[src/rtl/imm_gen_pkg.sv]
// imm_gen_pkg: opcode constants and format codes shared by the immediate generator.
package imm_gen_pkg;
    localparam logic [6:0] OP_LUI    = 7'b0110111;
    localparam logic [6:0] OP_AUIPC  = 7'b0010111;
    localparam logic [6:0] OP_STORE  = 7'b0100011;
    localparam logic [6:0] OP_BRANCH = 7'b1100011;
    localparam logic [6:0] OP_JALR   = 7'b1100111;
    localparam logic [6:0] OP_LOAD   = 7'b0000011;
    localparam logic [6:0] OP_IMM    = 7'b0010011;
    localparam logic [6:0] OP_JAL    = 7'b1101111;
    localparam logic [6:0] OP_SYSTEM = 7'b1110011;

    typedef enum logic [2:0] {
        FMT_NONE = 3'd0,
        FMT_I    = 3'd1,
        FMT_S    = 3'd2,
        FMT_B    = 3'd3,
        FMT_U    = 3'd4,
        FMT_J    = 3'd5,
        FMT_Z    = 3'd6
    } fmt_e;
endpackage

[src/rtl/imm_gen_pipe_imm_decode.sv]
// imm_decode: combinational RV32I/RV64I immediate decode, sign-extended to XLEN.
// IMM_GEN_CSR_IMM_EN adds the zero-extended CSR immediate (FMT_Z).
module imm_decode
    import imm_gen_pkg::*;
#(
    parameter int XLEN = 32
) (
    input  logic [31:0]     inst,
    output logic [XLEN-1:0] imm,
    output fmt_e            fmt
);
    logic [31:0] word;

    always_comb begin
        word = '0;
        fmt  = FMT_NONE;
        case (inst[6:0])
            OP_LUI, OP_AUIPC: begin
                word = {inst[31:12], 12'b0};
                fmt  = FMT_U;
            end
            OP_STORE: begin
                word = {{20{inst[31]}}, inst[31:25], inst[11:7]};
                fmt  = FMT_S;
            end
            OP_BRANCH: begin
                word = {{20{inst[31]}}, inst[7], inst[30:25], inst[11:8], 1'b0};
                fmt  = FMT_B;
            end
            OP_JALR, OP_LOAD, OP_IMM: begin
                word = {{20{inst[31]}}, inst[31:20]};
                fmt  = FMT_I;
            end
            OP_JAL: begin
                word = {{12{inst[31]}}, inst[19:12], inst[20], inst[30:21], 1'b0};
                fmt  = FMT_J;
            end
`ifdef IMM_GEN_CSR_IMM_EN
            OP_SYSTEM: begin
                word = {27'b0, inst[19:15]};
                fmt  = inst[14] ? FMT_Z : FMT_NONE;
                word = inst[14] ? word : '0;
            end
`endif
            default: ;
        endcase
        // Every format is already a 32-bit signed value except Z, which must not sign-extend.
        imm = (fmt == FMT_Z) ? XLEN'(word) : XLEN'($signed(word));
    end
endmodule

[src/rtl/imm_gen_pipe.sv]
// imm_gen_pipe: registered immediate generator behind a 2-entry skid buffer.
// Build with IMM_GEN_CSR_IMM_EN to decode csrr*i immediates.
module imm_gen_pipe
    import imm_gen_pkg::*;
#(
    parameter int XLEN  = 32,
    parameter int DEPTH = 2
) (
    input  logic            clk,
    input  logic            rst,
    input  logic            in_valid,
    output logic            in_ready,
    input  logic [31:0]     inst,
    output logic            out_valid,
    input  logic            out_ready,
    output logic [XLEN-1:0] imm,
    output fmt_e            fmt
);
    logic [1:0]      count;
    logic [XLEN-1:0] imm_q [2];
    fmt_e            fmt_q [2];
    logic [XLEN-1:0] d_imm;
    fmt_e            d_fmt;
    logic            push, pop;

    imm_decode #(.XLEN(XLEN)) u_dec (.inst(inst), .imm(d_imm), .fmt(d_fmt));

    assign in_ready  = count != 2'(DEPTH);
    assign out_valid = count != 2'd0;
    assign push      = in_valid && in_ready;
    assign pop       = out_valid && out_ready;
    assign imm       = imm_q[0];
    assign fmt       = fmt_q[0];

    // Slot 0 is always the head; slot 1 only holds the entry that arrived during a stall.
    always_ff @(posedge clk or posedge rst) begin
        if (rst) begin
            count <= '0;
            imm_q <= '{default: '0};
            fmt_q <= '{default: FMT_NONE};
        end else begin
            if (push && (count == 2'd0 || (count == 2'd1 && pop))) begin
                imm_q[0] <= d_imm;
                fmt_q[0] <= d_fmt;
            end else if (pop && count == 2'd2) begin
                imm_q[0] <= imm_q[1];
                fmt_q[0] <= fmt_q[1];
            end
            if (push && count == 2'd1 && !pop) begin
                imm_q[1] <= d_imm;
                fmt_q[1] <= d_fmt;
            end
            count <= count + 2'(push) - 2'(pop);
        end
    end
endmodule

[config.mk]
export PLATFORM = ihp-sg13g2
export DESIGN_NAME = imm_gen_pipe
export DESIGN_NICKNAME = d
export VERILOG_FILES = /design/src/rtl/imm_gen_pkg.sv /design/src/rtl/imm_gen_pipe_imm_decode.sv /design/src/rtl/imm_gen_pipe.sv
export SDC_FILE = /design/constraint.sdc
export NUM_CORES = 1
export LEC_CHECK = 0
export ABC_AREA = 1
export BUFFER_PORTS_ARGS = -buffer_cell sg13g2_buf_2
export CAP_MARGIN = 15
export CELL_PAD_IN_SITES_DETAIL_PLACEMENT = 2
export CELL_PAD_IN_SITES_GLOBAL_PLACEMENT = 2
export CORE_MARGIN = 22
export CORE_UTILIZATION = 36
export CTS_CLUSTER_SIZE = 8
export DETAILED_ROUTE_END_ITERATION = 10
export PLACE_DENSITY = 0.86
export SYNTH_ARGS = -nofsm -noshare
export SYNTH_HDL_FRONTEND = slang
export SYNTH_SLANG_ARGS = --single-unit
[constraint.sdc]
create_clock -name clk -period 2.1 [get_ports clk]
set_input_delay 0.105 -clock clk [delete_from_list [all_inputs] [get_ports clk]]
set_output_delay 0.105 -clock clk [all_outputs]
set_load 0.03 [all_outputs]
==> metrics.md, run 1 <==
| Metric | Value |
|---|---|
| Run status | `complete, but fails checks` |
| Violations in the final reports | `fanout limit` |
| Count of final hold-check violations | `0` |
| Number of sinks driven by the clock tree | `72` |
| Int Power | `approximately 3200 uW` |
| Clock tree buffer depth | `2` |
| Number of buffer cells added on primary ports | `72` |
| Area grow syn2layout | `14.2%` |
| Fraction of the core area covered by cells at the end of the flow | `41.4%` |
| Pin count of the biggest net entering global routing | `17` |
| Fin crit share | `78.5%` |
| Post-synthesis instance total | `approximately 460` |
| Class of the most critical setup path | `reg2reg` |
| Clock latency on the worst-skew pair | `0.34 ns` |
| Number of I/O pins | `73` |
| Initial drt markers | `approximately 80` |
| Summed instance area of the synthesized netlist | `6750 sq um` |
| Starting density of the core | `36.3%` |
| Synth cell types | `20` |
| H-tree level count | `4` |
| Wire length of the first global-routing pass | `between 20000 and 30000 um` |
| Setup repair after global routing missed its margin | `no` |
| Transition time at the pin with the least slew margin | `0.528 ns` |
| Class of the most critical hold timing path | `in2reg` |
| Post-layout minimum cycle time | `1.65 ns` |
| Routed len/inst | `approximately 30 um` |
| Syn_nets | `~500` |
| Area of the placeable core | `18600 sq um` |
| Antenna-violating nets left | `0` |
| Number of placement rows | `36` |
| Remaining global-route overflow | `0` |
| Clock-pin transition on the worst setup and hold timing paths | `0.03 ns` |
| Highest Clock Rate | `606 MHz` |
| Largest fanout on the critical path | `8` |
| Warning count from the yosys run | `1` |
| P per Cell Area | `554 nW/um^2` |
| CP Launch Type | `flip-flop` |
| Last weighted congestion value of the routability-driven placer | `0.558` |
| Data arrival, critical path | `1.87 ns` |
| Leakage Power | `0.707 uW` |
| Overall routed net length | `16500 um` |
| Setup TNS | `0 ns` |
| Capturing element type of the critical path | `flip-flop` |
| Switching component of the power | `~1100 uW` |
| Final Hold Slack | `0.00990 ns` |
| Data required time of the critical path | `2.32 ns` |
| Share of final-layout standard cells stronger than drive strength 1 | `20.4%` |
| Seq pwr share | `between 50 and 60%` |
| HPWL reported at the end of detailed placement | `13100 um` |
| Post-layout nets | `between 500 and 600` |
| Die width | `181 um` |
| Sequential area share after synthesis | `roughly 52%` |
| Count of instances resized after the clock tree is built | `0` |
| TritonCTS clock tree | `built` |
| Taps Inserted | `0` |
| Clock root cell | `buf_4` |
| Initial antenna violation count | `0` |
| Total number of vias | `3227` |
| Post-route DRC | `0` |
| Switching share of total power | `25.7%` |
| Layout fillers | `around 1300` |
| # diodes | `0` |
| Die height | `181 um` |
| Maximum vdd drop | `0.00587 V` |
| Pins over their slew limit | `0` |
| Comb pwr share | `21.1%` |
| First drt pass iteration count | `4` |
| Number of max-fanout violations in the final report | `1` |
| Die footprint | `approximately 33000 sq um` |
| Vias in the first global route | `3623` |
| Clock share of power | `22.9%` |
| Worst slew margin relative to its limit | `78.9%` |
| Vias/cell | `roughly 5.9` |
| Total CTS buffers | `17` |
| FF+latch count, synth | `72` |
| Average size of a mapped cell | `14.6 sq um` |
| Worst clock skew | `0.00516 ns` |
| GRT Resource Usage Total | `between 6 and 7%` |
| Max Cap Viol | `0` |
| Number of setup violations in the final report | `0` |
## worst paths after layout
| check | start | endpoint | slack, ns | cells after the start |
|---|---|---|---|---|
| worst max-delay path | count[0] | imm[25] | 0.45 | 8 |
| worst min-delay path | inst[30] | imm[10] | 0.01 | 3 |
| worst max register to register | count[0] | imm[25] | 0.45 | 8 |
| worst min register to register | imm_q[16] | imm_q[16] | 0.29 | 2 |
| max in group asynchronous | rst | imm_q[17] | 1.40 | 4 |
| min in group asynchronous | rst | imm_q[31] | 0.15 | 2 |
## layer usage
layer / up-vias / GRT usage (%) / wire, um
Metal2: 1530 / 17.8 / 9190
Metal4: 0 / 0.0960 / 203
Metal5: - / 0 / 0
Metal3: 28 / 10.7 / 7150
Metal1: 1669 / - / -
## logic make-up (layout without fill, tap and decap cells)
logic type	Yosys count	after routing	share of synthesized area (%)
AOI/OAI and AO/OA	69	69	10.0
xor gates and xnor gates	1	1	0.215
buffers and inverters	86	172	10.3
DFF	72	72	52.2
muxes	1	1	0.269
and+or+nand+nor	233	233	27.0
## layout make-up
cell class / instances / area, sq um / share of cell area, %
Inverter: 28 / 183 / 2.38
Clock inverter: 8 / 43.5 / 0.564
Sequential cell: 72 / 3530 / 45.7
Multi-Input combinational cell: 304 / 2530 / 32.8
Timing Repair Buffer: 119 / 1040 / 13.5
Clock buffer: 17 / 392 / 5.08
## worst max-delay path, stage by stage, from the launching register on
cell and delay (ns):
dfrbpq_1 0.18, inv_1 0.06, nor2_1 0.06, nor3_1 0.42
nor2_1 0.30, buf_1 0.17, buf_1 0.16, a22oi_1 0.11
nand2_1 0.07
## stage by stage
stage	std cells	cell area, sq um	worst slack [ns]	total power (uW)
after floorplan	462	6750	0.533	3030
after global placement	519	7210	0.673	3270
after detailed placement	519	7210	0.486	3320
after CTS	547	7700	0.422	4310
after global routing	548	7710	0.215	4470
final	548	7710	0.451	4270
## cells in the mapped netlist
cell,number,share of area [%]
nor3_1,4,0.54
nand2_1,164,18
nor2b_1,17,2.3
o21ai_1,24,3.2
inv_1,26,2.1
nand2_2,13,2.1
a21oi_1,16,2.1
buf_8,5,1.7
nor2_1,15,1.6
nand3_1,13,1.7
nand2b_1,3,0.40
dfrbpq_1,72,52
buf_2,5,0.67
nor2_2,4,0.64
inv_16,1,0.51
xnor2_1,1,0.21
inv_2,1,0.11
a22oi_1,29,4.7
mux2_1,1,0.27
buf_1,48,5.2
## power groups by stage
| stage | sequential, uW | combinational (uW) | clock [uW] |
|---|---|---|---|
| floorplan | 2370 | 658 | 0 |
| detailed placement | 2420 | 902 | 0 |
| CTS | 2400 | 917 | 991 |
| global placement | 2410 | 863 | 0 |
| global route | 2420 | 1000 | 1050 |
| finish | 2390 | 902 | 977 |
## sequential cells by signal, indices dropped and copies added, names as in the netlist
name,cells
fmt_q,3
fmt,3
imm,32
count,2
imm_q,32
## timing repair
action	in CTS	in global routing
hold buffers	3	1
setup buffers	0	0
hold endpoints to repair	6	1
## placed cells by master, fill, tap and decap left out, drive strengths merged
cell / Yosys / final
nand2: 177 / 177
dlygate4sd3: 0 / 4
inv: 28 / 36
a21oi: 16 / 16
o21ai: 24 / 24
nand2b: 3 / 3
nor2: 19 / 19
mux2: 1 / 1
buf: 58 / 132
dfrbpq: 72 / 72
nor3: 4 / 4
nand3: 13 / 13
xnor2: 1 / 1
a22oi: 29 / 29
nor2b: 17 / 17
Power figures use the tool's default switching activity.
==> run 2: changes to the inputs <==
--- a/config.mk
+++ b/config.mk
@@ -11,10 +11,10 @@
 export CELL_PAD_IN_SITES_DETAIL_PLACEMENT = 2
 export CELL_PAD_IN_SITES_GLOBAL_PLACEMENT = 2
 export CORE_MARGIN = 22
-export CORE_UTILIZATION = 36
+export CORE_UTILIZATION = 32
 export CTS_CLUSTER_SIZE = 8
 export DETAILED_ROUTE_END_ITERATION = 10
-export PLACE_DENSITY = 0.86
+export PLACE_DENSITY = 0.81
 export SYNTH_ARGS = -nofsm -noshare
 export SYNTH_HDL_FRONTEND = slang
 export SYNTH_SLANG_ARGS = --single-unit
==> constraint.sdc (replaced) <==
create_clock -name clk -period 1.48 [get_ports clk]
set_input_delay 0.074 -clock clk [delete_from_list [all_inputs] [get_ports clk]]
set_output_delay 0.074 -clock clk [all_outputs]
set_load 0.03 [all_outputs]
==> run 2 against run 1 <==
The flow still finishes with violations (fanout limit). Clock-buffer cell count did not move. Fmax increased by 24%. Wire length up 3.8%. Hold slack better by 0.0034 ns. Critical endpoint is now imm_q[11]. Largest cell class unchanged. Highest routed layer unchanged.
==> metrics.md, run 2 (synthesis results as in run 1) <==
| Metric | Value |
|---|---|
| Run status | `complete, but fails checks` |
| Violations in the final reports | `fanout limit` |
| Metal2 Routed Length | `9250 um (+0.62%)` |
| Metal3 track utilization from global routing | `10.5% (-0.19 points)` |
| Class of the most critical hold timing path | `in2reg` |
| Remaining global-route overflow | `0 (unchanged)` |
| Int Power | `5320 uW (+68%)` |
| Class of the most critical setup path | `reg2reg` |
| Overall routed net length | `17200 um (+3.8%)` |
| Capturing element type of the critical path | `flip-flop` |
| Most common cell after layout, fill and taps aside | `nand2_1` |
| Taps Inserted | `0 (unchanged)` |
| Highest-count cells in the layout ignoring fill and taps | `164 x nand2_1, 77 x buf_2, 72 x dfrbpq_1` |
| Fraction of the core area covered by cells at the end of the flow | `38.9% (-2.5 points)` |
| Layout fillers | `1443 (+14%)` |
| First drt pass iteration count | `4 (unchanged)` |
| HPWL reported at the end of detailed placement | `13100 um (about the same)` |
| Worst slew margin relative to its limit | `87.2% (+8.2 points)` |
| Routed length on Metal3 | `7670 um (+7.4%)` |
| Largest fanout on the critical path | `8 (unchanged)` |
| Finished Cell Area | `8100 sq um (+5.0%)` |
| Number of placed instances with taps included | `521 (+0.39%)` |
| Share of final-layout standard cells stronger than drive strength 1 | `21.5% (+1.1 points)` |
| Transition time at the pin with the least slew margin | `0.322 ns (-0.206 ns)` |
| Setup repair after global routing missed its margin | `yes` |
| Grt Metal4 use | `0.300% (+0.20 points)` |
| Die footprint | `35800 sq um (+9.4%)` |
| Seq pwr share | `48.2% (-7.8 points)` |
| Number of sinks driven by the clock tree | `72 (unchanged)` |
| P per Cell Area | `869 nW/um^2 (+57%)` |
| Clock tree buffer depth | `2 (unchanged)` |
| Cell Area, Placed | `7250 sq um (+0.53%)` |
| Data arrival, critical path | `1.49 ns (-0.38 ns)` |
| Final Hold Slack | `0.0133 ns (+0.00337 ns)` |
| Worst setup margin | `0.147 ns (-0.304 ns)` |
| Clock-pin transition on the worst setup and hold timing paths | `0.03 ns (about the same)` |
| Die height | `189 um (+4.6%)` |
| Total CTS buffers | `17 (unchanged)` |
| Switching component of the power | `1710 uW (+56%)` |
| Final standard cell count with taps included and fillers excluded | `549 (+0.18%)` |
| # diodes | `0 (unchanged)` |
| Data required time of the critical path | `1.64 ns (-0.68 ns)` |
| Number of I/O pins | `73 (unchanged)` |
| Post-CTS repair timing setup buffer count | `0 (unchanged)` |
| Routed len/inst | `31.3 um (+3.7%)` |
| Leakage Power | `0.826 uW (+17%)` |
| Clock latency on the worst-skew pair | `0.29 ns (-0.05 ns)` |
| Clock share of power | `33.1% (+10 points)` |
| CP Launch Type | `flip-flop` |
| TritonCTS clock tree | `built` |
| Initial drt markers | `135 (+67%)` |
| Number of setup violations in the final report | `0 (unchanged)` |
| Area of the placeable core | `20800 sq um (+12%)` |
| Post-layout minimum cycle time | `1.33 ns (-0.316 ns)` |
| Comb pwr share | `18.6% (-2.5 points)` |
| H-tree level count | `4 (unchanged)` |
| Total number of vias | `3263 (+1.1%)` |
| Last weighted congestion value of the routability-driven placer | `0.537 (-3.7%)` |
| Routed length on Metal4 | `254 um (+25%)` |
| Count of final hold-check violations | `0 (unchanged)` |
| Vias/cell | `5.94 (+0.93%)` |
| Max Cap Viol | `0 (unchanged)` |
| Die width | `189 um (+4.6%)` |
| Post-route DRC | `0 (unchanged)` |
| Initial antenna violation count | `0 (unchanged)` |
| Fin crit share | `90.1% (+12 points)` |
| Area grow syn2layout | `19.9%` |
| Pin count of the biggest net entering global routing | `17 (unchanged)` |
| Post-layout nets | `579 (+0.17%)` |
| Number of max-fanout violations in the final report | `1 (unchanged)` |
| Clock root cell | `buf_8` |
| Vias in the first global route | `3698 (+2.1%)` |
| Maximum vdd drop | `0.0133 V (+130%)` |
| Starting density of the core | `32.4% (-3.8 points)` |
| Highest Clock Rate | `750 MHz (+24%)` |
| GR peak layer | `Metal2` |
| Switching share of total power | `24.3% (-1.3 points)` |
| Pins over their slew limit | `0 (unchanged)` |
| Antenna-violating nets left | `0 (unchanged)` |
| Number of buffer cells added on primary ports | `72 (unchanged)` |
| Worst clock skew | `0.00308 ns (-0.00208 ns)` |
| Worst slack after detailed placement | `0.0243 ns (-0.462 ns)` |
| GRT Resource Usage Total | `6.64% (-0.31 points)` |
| Wire length of the first global-routing pass | `26600 um (+3.5%)` |
| GR Metal2 Demand/Resource | `16.5% (-1.4 points)` |
| Number of placement rows | `38 (+5.6%)` |
run 2: cell types whose count changed in the layout (fill, tap and decap cells not counted), sizes merged:
cell	change
dlygate4sd3	-1
buf	+2
run 2: worst paths after layout:
kind | from | end | slack (ns) | cells after the start
max | count[0] | imm_q[11] | 0.15 | 8
max reg2reg | count[0] | imm_q[11] | 0.15 | 8
max in group asynchronous | rst | imm[0] | 0.93 | 4
min in group asynchronous | rst | imm[17] | 0.10 | 2
min | inst[30] | imm_q[10] | 0.01 | 3
min reg2reg | imm_q[12] | imm_q[12] | 0.29 | 2
run 2: power groups by stage:
| stage | Combinational [uW] | Clock (uW) | Sequential [uW] |
|---|---|---|---|
| after CTS | 1330 | 2350 | 3400 |
| after global placement | 1270 | 0 | 3410 |
| after floorplan | 933 | 0 | 3360 |
| after detailed placement | 1310 | 0 | 3420 |
| final | 1310 | 2330 | 3400 |
| after global routing | 1450 | 2430 | 3430 |
run 2: routing by layer:
metal | up-vias | part of all wire, %
Metal3 | 37 | 45
Metal5 | - | 0
Metal4 | 0 | 1.5
Metal2 | 1552 | 54
Metal1 | 1674 | -
run 2: final cells by class:
cell class	count	area, sq um	area share, %
clock inverters	8	43.5	0.538
repair buffers	120	1060	13.1
flip-flops and latches	72	3530	43.5
inverters	28	185	2.28
clock buffers	17	749	9.25
multi-input cells	304	2530	31.3
run 2: through the flow:
| step | total power, uW | setup TNS [ns] |
|---|---|---|
| final | 7040 | 0 |
| after global routing | 7310 | -0.00788 |
| after CTS | 7090 | 0 |
| after detailed placement | 4730 | 0 |
| after global placement | 4680 | 0 |
| after floorplan | 4290 | 0 |
run 2: critical path, cell delays in order, from the launching register on:
cell      delay [ns]
dfrbpq_1        0.19
inv_1           0.07
nor2_1          0.09
nand2_1         0.09
nor2_2          0.20
buf_2           0.19
buf_1           0.20
nand2_1         0.11
o21ai_1         0.05
run 2: repair_timing:
action                                  CTS  global route
hold endpoints to repair                  5             0
hold buffers                              3             0
resized for setup                         0             2
endpoints found under the setup margin    0            29
==> run 3: changes to the inputs <==
==> constraint.sdc (replaced) <==
create_clock -name clk -period 1.1 [get_ports clk]
set_input_delay 0.055 -clock clk [delete_from_list [all_inputs] [get_ports clk]]
set_output_delay 0.055 -clock clk [all_outputs]
set_load 0.03 [all_outputs]
==> run 3 against run 2 <==
The flow still finishes with violations (fanout limit). Sequential power is 35% higher. Fmax is 24% higher. Largest power group unchanged. Clock power is 35% higher. Core utilization is 2.1 points higher. Hold slack better by 0.0069 ns. Sequential share of layout area is 2.2 points lower. Non-clock buffer count is 29 higher. Highest routed layer unchanged.
==> metrics.md, run 3 (synthesis results as in run 1) <==
| Metric | Value |
|---|---|
| Run status | `complete, but fails checks` |
| Violations in the final reports | `fanout limit` |
| Maximum vdd drop | `0.0243 V (+83%)` |
| Capturing element type of the critical path | `flip-flop` |
| HPWL reported at the end of detailed placement | `13600 um (+3.5%)` |
| Total number of vias | `3312 (+1.5%)` |
| Data arrival, critical path | `1.23 ns (-0.26 ns)` |
| Share of final-layout standard cells stronger than drive strength 1 | `27.0% (+5.5 points)` |
| Finished Cell Area | `8530 sq um (+5.4%)` |
| Total CTS buffers | `17 (unchanged)` |
| Worst slew margin relative to its limit | `90.6% (+3.5 points)` |
| Setup TNS | `0 ns (unchanged)` |
| Remaining global-route overflow | `0 (unchanged)` |
| Antenna-violating nets left | `0 (unchanged)` |
| Clock share of power | `32.1% (-1.0 points)` |
| Number of I/O pins | `73 (unchanged)` |
| Fin crit share | `97.5% (+7.4 points)` |
| Pins over their slew limit | `0 (unchanged)` |
| Routed length on Metal3 | `7720 um (+0.64%)` |
| Die height | `189 um (unchanged)` |
| CP Launch Type | `flip-flop` |
| Seq pwr share | `46.8% (-1.4 points)` |
| Post-layout minimum cycle time | `1.07 ns (-0.261 ns)` |
| Most common cell after layout, fill and taps aside | `nand2_1` |
| Post-layout nets | `608 (+5.0%)` |
| Number of sinks driven by the clock tree | `72 (unchanged)` |
| Initial antenna violation count | `0 (unchanged)` |
| Pin count of the biggest net entering global routing | `17 (unchanged)` |
| Post-route DRC | `0 (unchanged)` |
| Int Power | `7390 uW (+39%)` |
| Clock latency on the worst-skew pair | `0.29 ns (about the same)` |
| Taps Inserted | `0 (unchanged)` |
| Clock tree buffer depth | `2 (unchanged)` |
| Count of final hold-check violations | `0 (unchanged)` |
| Last weighted congestion value of the routability-driven placer | `0.541 (+0.71%)` |
| Metal2 Routed Length | `10300 um (+12%)` |
| Max Cap Viol | `0 (unchanged)` |
| Setup repair after global routing missed its margin | `yes` |
| Worst clock skew | `0.00244 ns (-0.000641 ns)` |
| Data required time of the critical path | `1.26 ns (-0.38 ns)` |
| Transition time at the pin with the least slew margin | `0.234 ns (-0.0874 ns)` |
| Class of the most critical hold timing path | `in2reg` |
| Routed length on Metal4 | `74 um (-71%)` |
| Area of the placeable core | `20800 sq um (unchanged)` |
| Routed len/inst | `31.4 um (+0.26%)` |
| Clock root cell | `buf_8` |
| Number of placement rows | `38 (unchanged)` |
| Initial drt markers | `112 (-17%)` |
| Number of buffer cells added on primary ports | `72 (unchanged)` |
| Die width | `189 um (unchanged)` |
| GRT Resource Usage Total | `6.76% (+0.11 points)` |
| Class of the most critical setup path | `reg2reg` |
| Wire length of the first global-routing pass | `27100 um (+1.8%)` |
| Clock-pin transition on the worst setup and hold timing paths | `0.03 ns (about the same)` |
| Area grow syn2layout | `26.4%` |
| Largest fanout on the critical path | `8 (unchanged)` |
| Vias/cell | `5.73 (-3.6%)` |
| Overall routed net length | `18100 um (+5.6%)` |
| Comb pwr share | `21.1% (+2.5 points)` |
| First drt pass iteration count | `4 (unchanged)` |
| Switching share of total power | `24.4% (+0.098 points)` |
| TritonCTS clock tree | `built` |
| Vias in the first global route | `3759 (+1.6%)` |
| Switching component of the power | `2390 uW (+40%)` |
| Highest Clock Rate | `933 MHz (+24%)` |
| Die footprint | `35800 sq um (unchanged)` |
| P per Cell Area | `1150 nW/um^2 (+32%)` |
| Number of max-fanout violations in the final report | `1 (unchanged)` |
| Number of setup violations in the final report | `0 (unchanged)` |
| H-tree level count | `4 (unchanged)` |
| Starting density of the core | `32.4% (unchanged)` |
| # diodes | `0 (unchanged)` |
| Highest-count cells in the layout ignoring fill and taps | `163 x nand2_1, 91 x buf_2, 71 x dfrbpq_1` |
| Leakage Power | `0.808 uW (-2.2%)` |
| Cell Area, Placed | `7500 sq um (+3.4%)` |
[run 3: cell count changes in the layout (fill, tap and decap cells not counted), sizes merged]
cell         change
buf             +28
dlygate4sd3      +1
[run 3: final cells by class]
class                   instances  area (sq um)
flip-flops and latches         72          3530
multi-input cells             304          2550
inverters                      28           189
repair buffers                149          1470
clock inverters                 8          43.5
clock buffers                  17           749
fillers                      1427         12300
[run 3: stage by stage]
| stage | util (%) | hold slack (ns) | total power, uW | std cells | setup WS (ns) |
|---|---|---|---|---|---|
| floorplan | - | 0.156 | 5780 | 462 | 0.0523 |
| global placement | 36.0 | 0.269 | 6380 | 541 | -0.00668 |
| detailed placement | 36.0 | 0.281 | 6470 | 541 | -0.0765 |
| CTS | 40.5 | 0.00513 | 9740 | 572 | 0.00896 |
| global route | 41.0 | 0.0207 | 10200 | 578 | -0.0560 |
| finish | 41.0 | 0.0202 | 9780 | 578 | 0.0280 |
[run 3: path summary, 6_finish.rpt]
| kind | to | start | slack (ns) | cells after the start |
|---|---|---|---|---|
| setup / recovery | imm_q[31] | count[0] | 0.03 | 8 |
| hold / removal | count[0] | in_valid | 0.02 | 4 |
| setup reg to reg | imm_q[31] | count[0] | 0.03 | 8 |
| hold reg to reg | imm[1] | imm[1] | 0.29 | 2 |
| max in group asynchronous | imm[12] | rst | 0.68 | 4 |
| min in group asynchronous | fmt_q[1] | rst | 0.03 | 2 |
[run 3: power groups by stage]
stage	combinational (uW)	clock [uW]	sequential [uW]
after global routing	2250	3290	4630
after floorplan	1260	0	4520
after global placement	1790	0	4590
final	2060	3140	4580
after CTS	1980	3180	4590
after detailed placement	1860	0	4610
[run 3: timing repair]
action | 4_1_cts | 5_1_grt
endpoints found under the hold margin | 6 | 0
pin swaps | 0 | 5
gates resized for setup | 15 | 14
endpoints found under the setup margin | 51 | 63
setup buffers | 2 | 6
hold buffers | 4 | 0
[run 3: critical path: stages (launching register included)]
cell      delay (ns)
dfrbpq_2        0.20
inv_2           0.05
nor2_2          0.07
nand2_1         0.10
nor2_2          0.11
buf_4           0.14
buf_2           0.11
nand3_1         0.11
o21ai_1         0.06
[run 3: layer usage]
layer / GRT usage (%) / vias up / part of all wire [%]
Metal5: 0 / - / 0
Metal4: 0.0624 / 0 / 0.41
Metal3: 10.5 / 23 / 43
Metal2: 17.2 / 1563 / 57
Metal1: - / 1726 / -
